File: src/rtl/alu_op_sequencer_if.sv
// Operand/mode input channel shared by A, B and M words.
// The host drives din/din_valid; the sequencer answers with din_ready.
interface alu_op_sequencer_if #(
  parameter int WIDTH = 4
);
  logic [WIDTH-1:0] din;
  logic             din_valid;
  logic             din_ready;

  modport master (output din, output din_valid, input din_ready);
  modport slave  (input din, input din_valid, output din_ready);
endinterface

File: src/rtl/alu_op_sequencer.sv
// Sequences one ALU operation: collects A, B, M over a valid/ready channel,
// pulses the operand-register loads, waits EXEC_CYCLES, captures the result.
module alu_op_sequencer #(
  parameter int WIDTH       = 4,
  parameter int EXEC_CYCLES = 2,
  parameter int CNT_WIDTH   = 8
) (
  input  logic                 clk,
  input  logic                 rst_n,
  input  logic                 start,
  input  logic                 abort,
  alu_op_sequencer_if.slave    din_if,
  output logic [WIDTH-1:0]     opnd,
  output logic                 ld_a,
  output logic                 ld_b,
  output logic                 ld_m,
  input  logic [WIDTH-1:0]     alu_res,
  input  logic                 alu_cout,
  output logic [WIDTH-1:0]     result,
  output logic                 cout,
  output logic                 busy,
  output logic                 done,
  output logic [CNT_WIDTH-1:0] op_count
);

  typedef enum logic [3:0] {
    IDLE,
    WAIT_A,
    WR_A,
    WAIT_B,
    WR_B,
    WAIT_M,
    WR_M,
    EXEC,
    DONE
  } state_e;

  // EXEC_CYCLES is legal in 1..15, so the down-counter fits in 4 bits.
  localparam logic [3:0] EXEC_LOAD = 4'(EXEC_CYCLES - 1);

  state_e               state_q, state_d;
  logic [WIDTH-1:0]     opnd_q, opnd_d;
  logic [WIDTH-1:0]     result_q, result_d;
  logic                 cout_q, cout_d;
  logic [3:0]           exec_cnt_q, exec_cnt_d;
  logic [CNT_WIDTH-1:0] op_count_q, op_count_d;

  always_comb begin
    // NOTE: every signal gets a default before the case so no path leaves it unassigned (no latches).
    state_d    = state_q;
    opnd_d     = opnd_q;
    result_d   = result_q;
    cout_d     = cout_q;
    exec_cnt_d = exec_cnt_q;
    op_count_d = op_count_q;

    if (abort) begin
      state_d = IDLE;
    end else begin
      case (state_q)
        IDLE:   if (start) state_d = WAIT_A;
        WAIT_A: if (din_if.din_valid) begin opnd_d = din_if.din; state_d = WR_A; end
        WR_A:   state_d = WAIT_B;
        WAIT_B: if (din_if.din_valid) begin opnd_d = din_if.din; state_d = WR_B; end
        WR_B:   state_d = WAIT_M;
        WAIT_M: if (din_if.din_valid) begin opnd_d = din_if.din; state_d = WR_M; end
        WR_M: begin
          exec_cnt_d = EXEC_LOAD;
          state_d    = EXEC;
        end
        EXEC: begin
          if (exec_cnt_q == 4'd0) begin
            result_d   = alu_res;
            cout_d     = alu_cout;
            op_count_d = op_count_q + CNT_WIDTH'(1);
            state_d    = DONE;
          end else begin
            exec_cnt_d = exec_cnt_q - 4'd1;
          end
        end
        DONE:    state_d = IDLE;
        default: state_d = IDLE;
      endcase
    end
  end

  always_ff @(posedge clk or negedge rst_n) begin
    if (!rst_n) begin
      state_q    <= IDLE;
      opnd_q     <= '0;
      result_q   <= '0;
      cout_q     <= 1'b0;
      exec_cnt_q <= '0;
      op_count_q <= '0;
    end else begin
      // NOTE: non-blocking so every flop samples the pre-edge values of the others.
      state_q    <= state_d;
      opnd_q     <= opnd_d;
      result_q   <= result_d;
      cout_q     <= cout_d;
      exec_cnt_q <= exec_cnt_d;
      op_count_q <= op_count_d;
    end
  end

  // Control outputs are pure state decodes, so no input reaches an output combinationally.
  assign din_if.din_ready = (state_q == WAIT_A) || (state_q == WAIT_B) || (state_q == WAIT_M);
  assign ld_a     = (state_q == WR_A);
  assign ld_b     = (state_q == WR_B);
  assign ld_m     = (state_q == WR_M);
  assign busy     = (state_q != IDLE);
  assign done     = (state_q == DONE);
  assign opnd     = opnd_q;
  assign result   = result_q;
  assign cout     = cout_q;
  assign op_count = op_count_q;

endmodule

File: src/flat_wrapper.sv
// flat-port wrapper written by rule: the top's interface ports become plain ports
module alu_op_sequencer_flat 
#(
  parameter int WIDTH       = 4,
  parameter int EXEC_CYCLES = 2,
  parameter int CNT_WIDTH   = 8
)
  (clk, rst_n, start, abort, opnd, ld_a, ld_b, ld_m, alu_res, alu_cout, result, cout, busy, done, op_count, din_if_din, din_if_din_valid, din_if_din_ready);
  alu_op_sequencer_if #(.WIDTH(WIDTH)) din_if_i ();
  input  logic clk;
  input  logic rst_n;
  input  logic start;
  input  logic abort;
  output logic [WIDTH-1:0] opnd;
  output logic ld_a;
  output logic ld_b;
  output logic ld_m;
  input  logic [WIDTH-1:0] alu_res;
  input  logic alu_cout;
  output logic [WIDTH-1:0] result;
  output logic cout;
  output logic busy;
  output logic done;
  output logic [CNT_WIDTH-1:0] op_count;
  input wire logic [$bits(din_if_i.din)-1:0] din_if_din;
  input wire logic [$bits(din_if_i.din_valid)-1:0] din_if_din_valid;
  output wire logic [$bits(din_if_i.din_ready)-1:0] din_if_din_ready;
  assign din_if_i.din = din_if_din;
  assign din_if_i.din_valid = din_if_din_valid;
  assign din_if_din_ready = din_if_i.din_ready;
  alu_op_sequencer #(.WIDTH(WIDTH), .EXEC_CYCLES(EXEC_CYCLES), .CNT_WIDTH(CNT_WIDTH)) u_core (.clk(clk), .rst_n(rst_n), .start(start), .abort(abort), .din_if(din_if_i), .opnd(opnd), .ld_a(ld_a), .ld_b(ld_b), .ld_m(ld_m), .alu_res(alu_res), .alu_cout(alu_cout), .result(result), .cout(cout), .busy(busy), .done(done), .op_count(op_count));
endmodule
File: config.mk
export PLATFORM = ihp-sg13g2
export DESIGN_NAME = alu_op_sequencer_flat
export DESIGN_NICKNAME = d
export VERILOG_FILES = /design/src/rtl/alu_op_sequencer_if.sv /design/src/rtl/alu_op_sequencer.sv /design/src/flat_wrapper.sv
export SDC_FILE = /design/constraint.sdc
export NUM_CORES = 1
export LEC_CHECK = 0
export BUFFER_PORTS_ARGS = -buffer_cell sg13g2_buf_2
export CAP_MARGIN = 20
export CORE_MARGIN = 20
export CORE_UTILIZATION = 52
export CTS_CLUSTER_SIZE = 4
export DETAILED_ROUTE_END_ITERATION = 10
export PLACE_DENSITY = 0.85
export RECOVER_POWER = 100
export SETUP_SLACK_MARGIN = 0.02
export SLEW_MARGIN = 30
export SYNTH_ARGS = -nofsm -noshare
export SYNTH_HDL_FRONTEND = slang
export SYNTH_SLANG_ARGS = --single-unit
File: constraint.sdc
create_clock -name clk -period 1.2 [get_ports clk]
set_input_delay 0.12 -clock clk [delete_from_list [all_inputs] [get_ports clk]]
set_output_delay 0.12 -clock clk [all_outputs]
set_load 0.01 [all_outputs]
# After elaboration in Yosys (flattened, before gate mapping)
# Index checks and enable logic that the tools add are counted.
# totals
output_inout_bits	23
inputBits	14
ff_bits	25
elab_cells	43
# classes
muxes	9
add_sub_neg	2
eq_ne	14
n_reduce_logical	11
bitwise_logic	1
# op_table
op	count
$pmux W4 S8	1
$mux W4	7
$eq A4 B3 Y1 const B	4
$ne A3 B3 Y1 const B	4
$reduce_and A3 Y1	3
$add A8 B1 Y8 const B	1
$eq A4 B2 Y1 const B	2
$logic_not A4 Y1	2
$pmux W4 S2	1
$reduce_and A5 Y1	1
$eq A4 B1 Y1 const B	1
$eq A4 B4 Y1 const B	1
$reduce_bool A4 Y1	1
$sub A4 B1 Y4 const B	1
$ne A3 B2 Y1 const B	1
$reduce_or A3 Y1	1
$logic_or A1 B1 Y1	2
$ne A2 B2 Y1 const B	1
$reduce_bool A2 Y1	1
$not A1 Y1	1

# Depth between registers and ports, before layout
# Gate-level depths: netlist (run 1).
# depth
word_depth	4
mapped_depth	6
mapped_depth_nobuf	4

# Least setup slack after synthesis (run 1)
# No wires, ideal clock.
# synth_timing
path_type	register to register
from	register u_core.exec_cnt_q[0]
to	register u_core.cout_q, in the netlist u_core.cout
path_stages_with_launch	5
setup_time_ns	0.122
synth_period_minus_slack_ns	1.077
setup_slack_ns	0.123
required_ns	1.078
path_buffers	1
t_arrival_ns	0.956
cell_sequence	dfrbpq_1 -> or4_1 -> nor4_2 -> buf_8 -> mux2_1
# synth_between
elab_chain_len	2
# synth_rtl
element	line	source
from (decl)	alu_op_sequencer.sv:45	logic [3:0] exec_cnt_q, exec_cnt_d;
from (signal assigned)	alu_op_sequencer.sv:101	exec_cnt_q <= exec_cnt_d;
$logic_not A4 Y1	alu_op_sequencer.sv:72	if (exec_cnt_q == 4'd0) begin
$reduce_and A3 Y1 (no line)	--	
to (signal assigned)	alu_op_sequencer.sv:100	cout_q <= cout_d;
to (decl)	alu_op_sequencer.sv:44	logic cout_q, cout_d;
# Every way passes these cells.
# A chain may end at the register's enable or synchronous reset.

# Worst setup path after layout (run 1)
# layout_timing
from	register u_core.exec_cnt_q[1]
to	register u_core.op_count_q[7], in the netlist u_core.op_count[7]
# layout_between
elab_chain_len	2
# layout_rtl
element	line	source
$logic_not A4 Y1	alu_op_sequencer.sv:72	
$reduce_and A3 Y1 (no line)	--	
to (signal assigned)	alu_op_sequencer.sv:102	op_count_q <= op_count_d;
to (decl)	alu_op_sequencer.sv:46	logic [CNT_WIDTH-1:0] op_count_q, op_count_d;
# Every way passes these cells.

==> results of run 1 <==
==> cells by family (layout without fill, tap and decap cells) <==
family                 Yosys count  after routing  share of synthesized area (%)
AO/OA/AOI/OAI                   11             11                           5.21
XOR/XNOR                         8              8                           5.38
multiplexers                    10             10                           8.49
flip-flops                      25             25                           56.7
AND/OR/NAND/NOR                 42             42                           20.2
buffers and inverters            9             64                           4.03
==> what timing repair did <==
| action | in CTS | in global routing |
|---|---|---|
| setup buffers | 0 | 3 |
| hold endpoints to repair | 0 | 0 |
| hold buffers | 0 | 0 |
| gates resized for setup | 0 | 5 |
| pin swaps | 1 | 5 |
| endpoints found under the setup margin | 9 | 16 |
==> cell type report <==
| class | instances | area [um^2] | share of cell area (%) |
|---|---|---|---|
| sequential | 25 | 1230 | 47.7 |
| multi-input combinational | 71 | 840 | 32.7 |
| timing repair buffer | 51 | 417 | 16.2 |
| clock buffer | 5 | 45.4 | 1.76 |
| inverter | 5 | 27.2 | 1.06 |
| clock inverter | 3 | 16.3 | 0.635 |
==> Yosys cell counts <==
master,count
sg13g2_dfrbpq_1,25
sg13g2_mux2_1,9
sg13g2_xnor2_1,7
sg13g2_a21oi_1,5
sg13g2_inv_1,5
sg13g2_nor2_1,5
sg13g2_nand2_2,4
sg13g2_nand4_1,4
sg13g2_nor3_1,4
sg13g2_nor4_1,4
sg13g2_nand2b_1,3
sg13g2_nand3_1,3
sg13g2_o21ai_1,3
sg13g2_a221oi_1,2
sg13g2_and2_1,2
sg13g2_buf_4,2
sg13g2_nand2_1,2
sg13g2_nor2b_1,2
sg13g2_or2_2,2
sg13g2_or4_1,2
sg13g2_a22oi_1,1
sg13g2_and3_1,1
sg13g2_and4_1,1
sg13g2_buf_1,1
sg13g2_buf_8,1
sg13g2_mux2_2,1
sg13g2_nand2b_2,1
sg13g2_nand3b_1,1
sg13g2_nor4_2,1
sg13g2_xor2_1,1
==> stage by stage <==
step	hold slack, ns	util, %	instances
after global routing	0.0828	66.6	160
after detailed placement	0.286	65.5	149
final	0.107	66.6	160
after floorplan	0.181	-	105
after global placement	0.273	65.5	149
after CTS	0.0965	67.1	157
==> flip-flops by register name, indices dropped and copies added, names as in the netlist <==
register,flops
u_core.opnd,4
u_core.exec_cnt_q,4
u_core.cout,1
u_core.state_q,4
u_core.op_count,8
u_core.result,4
==> routing by layer <==
layer | up-vias | track usage (%) | part of all wire, %
Metal1 | 499 | - | -
Metal2 | 432 | 14.8 | 55
Metal3 | 38 | 8.10 | 41
Metal4 | 0 | 0 | 3.7
Metal5 | - | 0 | 0
==> final timing paths <==
kind                                       to  slack (ns)  cells after the start
max reg2reg                u_core.op_count[7]        0.08                      5
min in group asynchronous  u_core.op_count[2]        0.15                      1
min reg2reg                u_core.op_count[7]        0.30                      1
max                        u_core.op_count[7]        0.08                      5
max in group asynchronous      u_core.opnd[3]        0.76                      2
min                          u_core.result[1]        0.11                      2
==> where the power goes <==
group / internal, uW / switching, uW / total, uW
clock: 91.3 / 170 / 262
sequential: 1190 / 23.6 / 1210
combinational: 81.3 / 83.5 / 165
total: 1360 / 278 / 1640
==> impl_results.rst, run 1 <==
.. list-table::
   :header-rows: 1

   * - Metric
     - Value
   * - Overall via count from detail_route
     - 969
   * - # fillers
     - 195
   * - Post-synth top area share
     - 56.7%
   * - Worst flop-to-flop path startpoint
     - u_core.exec_cnt_q[1]
   * - CTS tree
     - built
   * - Worst setup slack after layout
     - 0.0765 ns
   * - Setup violation total in the final timing report
     - 0
   * - Clock transition at path regs
     - 0.08 ns
   * - Synthesized area divided by synthesized cell count
     - 20.6 um^2
   * - Longest Clk Path Bufs
     - 2
   * - Most frequent cells in the layout
     - 33 x sg13g2_buf_1, 24 x sg13g2_dfrbpq_1, 22 x sg13g2_buf_2
   * - CTS H-Tree Depth
     - 2
   * - HPWL after detailed placement
     - 3.33 mm
   * - Standard cell core area
     - 3860 um^2
   * - Vias in the first global route
     - 999
   * - Final routed wire length divided by cell count
     - 25.7 um
   * - Largest cells by area after synthesis
     - sg13g2_dfrbpq_1 57%, sg13g2_mux2_1 7.6%, sg13g2_xnor2_1 4.7%
   * - Share of the clock period used by the worst path after layout
     - 93.6%
   * - Metal3 WL
     - 1.71 mm
   * - Starting Density
     - 55.9%
   * - Top fanout value on the critical path
     - 4
   * - Outcome
     - finished clean
   * - DRC violations left
     - 0
   * - Arr. time, crit path
     - 1.21 ns
   * - Gr ovfl total
     - 0
   * - Number of clock sinks
     - 25
   * - Power density cells
     - 638 nW/um^2
   * - Pin count of the biggest net entering global routing
     - 9
   * - Delay of the slowest cell on the worst path
     - 0.24 ns
   * - Most frequent standard cell in the layout excluding fill and tap cells
     - sg13g2_buf_1
   * - Max Cap Violations
     - 0
   * - Number of well taps
     - 0
   * - Fin. Hold Viols
     - 0
   * - Metal2 wire length
     - 2.26 mm
   * - Layout overhead on the synthesized area
     - 19.2%
   * - Die extent in y
     - 104 um
   * - Leading area contributor after synthesis
     - sg13g2_dfrbpq_1
   * - Wire length on Metal4
     - 152 um
   * - Post-route cell area
     - 2570 um^2
   * - Core Rows
     - 16
   * - Total buffers and inverters traversed by the critical path
     - 1
   * - WP data required
     - 1.29 ns
   * - Routed via count divided by cell count
     - 6.06
   * - Antenna fix cells
     - 0
   * - Ratio of cells with drive above 1 in the final layout
     - 19.4%
   * - Global router's overall resource usage
     - 5.50%
   * - Count of synthesis-stage warnings from yosys
     - 1
   * - Cell Chain, Critical Path
     - or4_1 > nor4_2 > buf_2 > nand4_1 > xnor2_1
   * - Final routed wirelength across all metal layers
     - 4.12 mm
   * - Pins over their slew limit
     - 0
   * - Relative max-transition margin
     - 87.7%
   * - Number of nets produced by synthesis
     - 119
   * - Peak ir drop on the vdd network
     - 0.00660 V
   * - Initial antenna violation count
     - 0
   * - Number of iterations in the first detailed-routing pass
     - 4
   * - Cell area after placement
     - 2530 um^2
   * - Number of nets in the final layout
     - 173
   * - Worst-Margin Slew
     - 0.309 ns
   * - GPL Wtd Cong
     - 0.533
   * - First-pass GRT wire length
     - 6.41 mm
   * - Number of buffers added on ports
     - 36
   * - Source of the worst hold timing path
     - alu_res[1]
   * - Crit path max-delay family
     - simple AND/OR/NAND/NOR gates
   * - Die ar.
     - 10900 um^2
   * - Slowest CP cell
     - sg13g2_or4_1
   * - Static Leakage
     - 0.0938 uW
   * - Register area share after synthesis
     - 56.7%
   * - Post-layout min period
     - 1.12 ns
   * - Setup repair after global routing missed its margin
     - true
   * - Clock root buffer master
     - sg13g2_buf_2
   * - Flip-flop and latch count after synthesis
     - 25
   * - Horizontal die dimension
     - 104 um
   * - Type of destination of the critical path
     - flip-flop
   * - Cell Area, Synth
     - 2160 um^2
   * - Number of standard cells after synthesis
     - 105
   * - Highest clock rate
     - 0.890 GHz
   * - Number of placed I/O pins
     - 37
   * - Clock latency reported for the late side of the worst-skew pair
     - 0.20 ns
   * - Critical path class
     - reg2reg
   * - Fin Setup TNS
     - 0 ns
   * - Pins over their fanout limit
     - 0
   * - Pwr Total
     - 1640 uW
   * - Start point of the critical path
     - u_core.exec_cnt_q[1]
   * - Worst min-delay path category
     - in2reg
   * - Setup Skew
     - 0.00672 ns
   * - Starting DRC count in detailed routing
     - 78
   * - Number of routed nets with antenna violations
     - 0
   * - Startpoint Class
     - flip-flop
   * - Worst Setup Slack post-DPL
     - 0.00365 ns
   * - Number of different library cells in the post-synthesis netlist
     - 30
   * - Number of buffers added by the clock tree synthesis step
     - 5
No activity file was read; power rests on OpenSTA's default activity.
==> run 2, diff against run 1 <==
- GPL_TIMING_DRIVEN: not set -> 0
==> impl_results.rst, run 2 (synthesis results as in run 1) <==
.. list-table::
   :header-rows: 1

   * - Metric
     - Value
   * - Outcome
     - finished clean
   * - Fin. Hold Viols
     - 0
   * - Ratio of cells with drive above 1 in the final layout
     - 27.1%
   * - Routed via count divided by cell count
     - 5.90
   * - Number of flip-flops under the largest register name
     - 8
   * - Metal2 wire length
     - 2.47 mm
   * - Wire length on Metal4
     - 128 um
   * - Arr. time, crit path
     - 1.23 ns
   * - Pins over their fanout limit
     - 0
   * - Fin Setup TNS
     - 0 ns
   * - Number of buffers added by the clock tree synthesis step
     - 5
   * - Vias in the first global route
     - 1035
   * - Starting DRC count in detailed routing
     - 98
   * - Type of destination of the critical path
     - flip-flop
   * - Worst min-delay path category
     - in2reg
   * - Number of well taps
     - 0
   * - Static Leakage
     - 0.0869 uW
   * - Worst setup slack after layout
     - 0.0673 ns
   * - Most frequent cells in the layout
     - 30 x sg13g2_buf_1, 26 x sg13g2_buf_2, 21 x sg13g2_dfrbpq_1
   * - Worst Setup Slack post-DPL
     - -0.357 ns
   * - Clock root buffer master
     - sg13g2_buf_2
   * - WP data required
     - 1.29 ns
   * - Critical path class
     - reg2reg
   * - Pin count of the biggest net entering global routing
     - 9
   * - Max Cap Violations
     - 0
   * - Share of the clock period used by the worst path after layout
     - 94.4%
   * - First-pass GRT wire length
     - 6.57 mm
   * - Global router's overall resource usage
     - 5.54%
   * - Pins over their slew limit
     - 0
   * - Starting Density
     - 55.9%
   * - Die ar.
     - 10900 um^2
   * - CTS H-Tree Depth
     - 2
   * - Gr ovfl total
     - 0
   * - Overall via count from detail_route
     - 980
   * - Multi-input gate area
     - 847 um^2
   * - Clock transition at path regs
     - 0.08 ns
   * - Source of the worst hold timing path
     - abort
   * - DRC violations left
     - 0
   * - Worst-Margin Slew
     - 0.457 ns
   * - Area occupied by registers
     - 1230 um^2
   * - Peak ir drop on the vdd network
     - 0.00694 V
   * - Relative max-transition margin
     - 81.8%
   * - Number of nets in the final layout
     - 179
   * - Combinational cell fraction of total power
     - 10.7%
   * - Post-layout min period
     - 1.13 ns
   * - Longest Clk Path Bufs
     - 2
   * - HPWL after detailed placement
     - 3.31 mm
   * - Initial antenna violation count
     - 0
   * - Setup violation total in the final timing report
     - 0
   * - Setup slack of the most critical reg-to-reg path
     - 0.07 ns
   * - Final routed wire length divided by cell count
     - 26.2 um
   * - Cell count of the worst reg-to-reg path
     - 5
   * - Number of placed I/O pins
     - 37
   * - # fillers
     - 199
   * - Pwr Total
     - 1660 uW
   * - Number of iterations in the first detailed-routing pass
     - 4
   * - Most frequent standard cell in the layout excluding fill and tap cells
     - sg13g2_buf_1
   * - Clock power frac
     - 15.8%
   * - Top fanout value on the critical path
     - 5
   * - Setup Skew
     - 0.0110 ns
   * - Startpoint Class
     - flip-flop
   * - Setup repair after global routing missed its margin
     - true
   * - Number of routed nets with antenna violations
     - 0
   * - Horizontal die dimension
     - 104 um
   * - Final routed wirelength across all metal layers
     - 4.36 mm
   * - Standard cell core area
     - 3860 um^2
   * - Worst flop-to-flop path startpoint
     - u_core.exec_cnt_q[0]
   * - Layout overhead on the synthesized area
     - 25.0%
   * - Die extent in y
     - 104 um
   * - Highest clock rate
     - 0.883 GHz
   * - Reg-to-Reg End
     - u_core.op_count[3]
   * - CTS tree
     - built
   * - Clock latency reported for the late side of the worst-skew pair
     - 0.20 ns
   * - Metal3 WL
     - 1.76 mm
   * - Number of clock sinks
     - 25
   * - Layout Utilization
     - 69.9%
   * - GPL Wtd Cong
     - 0.533
   * - Power density cells
     - 614 nW/um^2
   * - Sequential fraction of design power
     - 73.5%
   * - Cells on Worst Hold Path
     - 2
   * - Switching power share of the total
     - 17.0%
   * - Number of buffers added on ports
     - 36
   * - Hold buffer count at CTS
     - 0
   * - Cell Int Power
     - 1380 uW
   * - Core Rows
     - 16
   * - Antenna fix cells
     - 0
   * - WHS Endpoint
     - u_core.state_q[1]
   * - Power spent charging and discharging nets
     - 282 uW
## run 2: changes by cell type in the layout (fill, tap and decap cells not counted), sizes merged
cell / change
buf: +6
## run 2: repair_timing
| item | in CTS | in global routing |
|---|---|---|
| resized for setup | 8 | 9 |
| setup buffers | 5 | 6 |
| endpoints found under the setup margin | 15 | 19 |
| gates cloned | 0 | 0 |
| pin swaps | 2 | 4 |
## run 2: worst max path at each step
stage	start	endpoint	slack, ns	cells after the start
floorplan	u_core.exec_cnt_q[0]	u_core.cout	0.12	4
global route	u_core.exec_cnt_q[0]	u_core.exec_cnt_q[0]	-0.009	3
CTS	u_core.state_q[2]	u_core.cout	0.02	7
detailed placement	u_core.state_q[2]	u_core.result[2]	-0.36	7
global placement	u_core.exec_cnt_q[0]	u_core.result[2]	0.01	4
finish	u_core.exec_cnt_q[0]	u_core.op_count[3]	0.07	5
## run 2: worst max-delay path, cell delays in order, from the launching register on
cell and delay (ns):
sg13g2_dfrbpq_2 0.22, sg13g2_or4_1 0.22, sg13g2_nor4_2 0.18, sg13g2_buf_2 0.15, sg13g2_nand4_1 0.14, sg13g2_xnor2_1 0.12
## run 2: power groups by stage
stage               sequential [uW]  clock (uW)  combinational, uW
finish                         1220         262                177
global route                   1220         295                194
CTS                            1220         269                180
detailed placement             1240           0                176
global placement               1240           0                165
floorplan                      1240           0               71.2
## run 2: final cells by class
class	instances	share of cell area (%)
Sequential cell	25	45.6
Buffer	3	1.68
Inverter	5	1.01
Clock inverter	3	0.605
Timing Repair Buffer	54	18.0
Clock buffer	5	1.68
Multi-Input combinational cell	71	31.4
## run 2: layer usage
metal / track usage [%] / up-vias / part of all wire, %
Metal1: - / 511 / -
Metal2: 14.8 / 441 / 57
Metal3: 7.97 / 28 / 40
Metal4: 0.317 / 0 / 2.9
Metal5: 0 / - / 0
## run 2: stage by stage
stage	hold WS (ns)	cells	instance area (um^2)
6_report	0.0967	166	2700
5_1_grt	0.0804	166	2700
4_1_cts	0.0837	161	2650
3_5_place_dp	0.277	148	2540
3_3_place_gp	0.271	141	2490
2_1_floorplan	0.181	105	2160
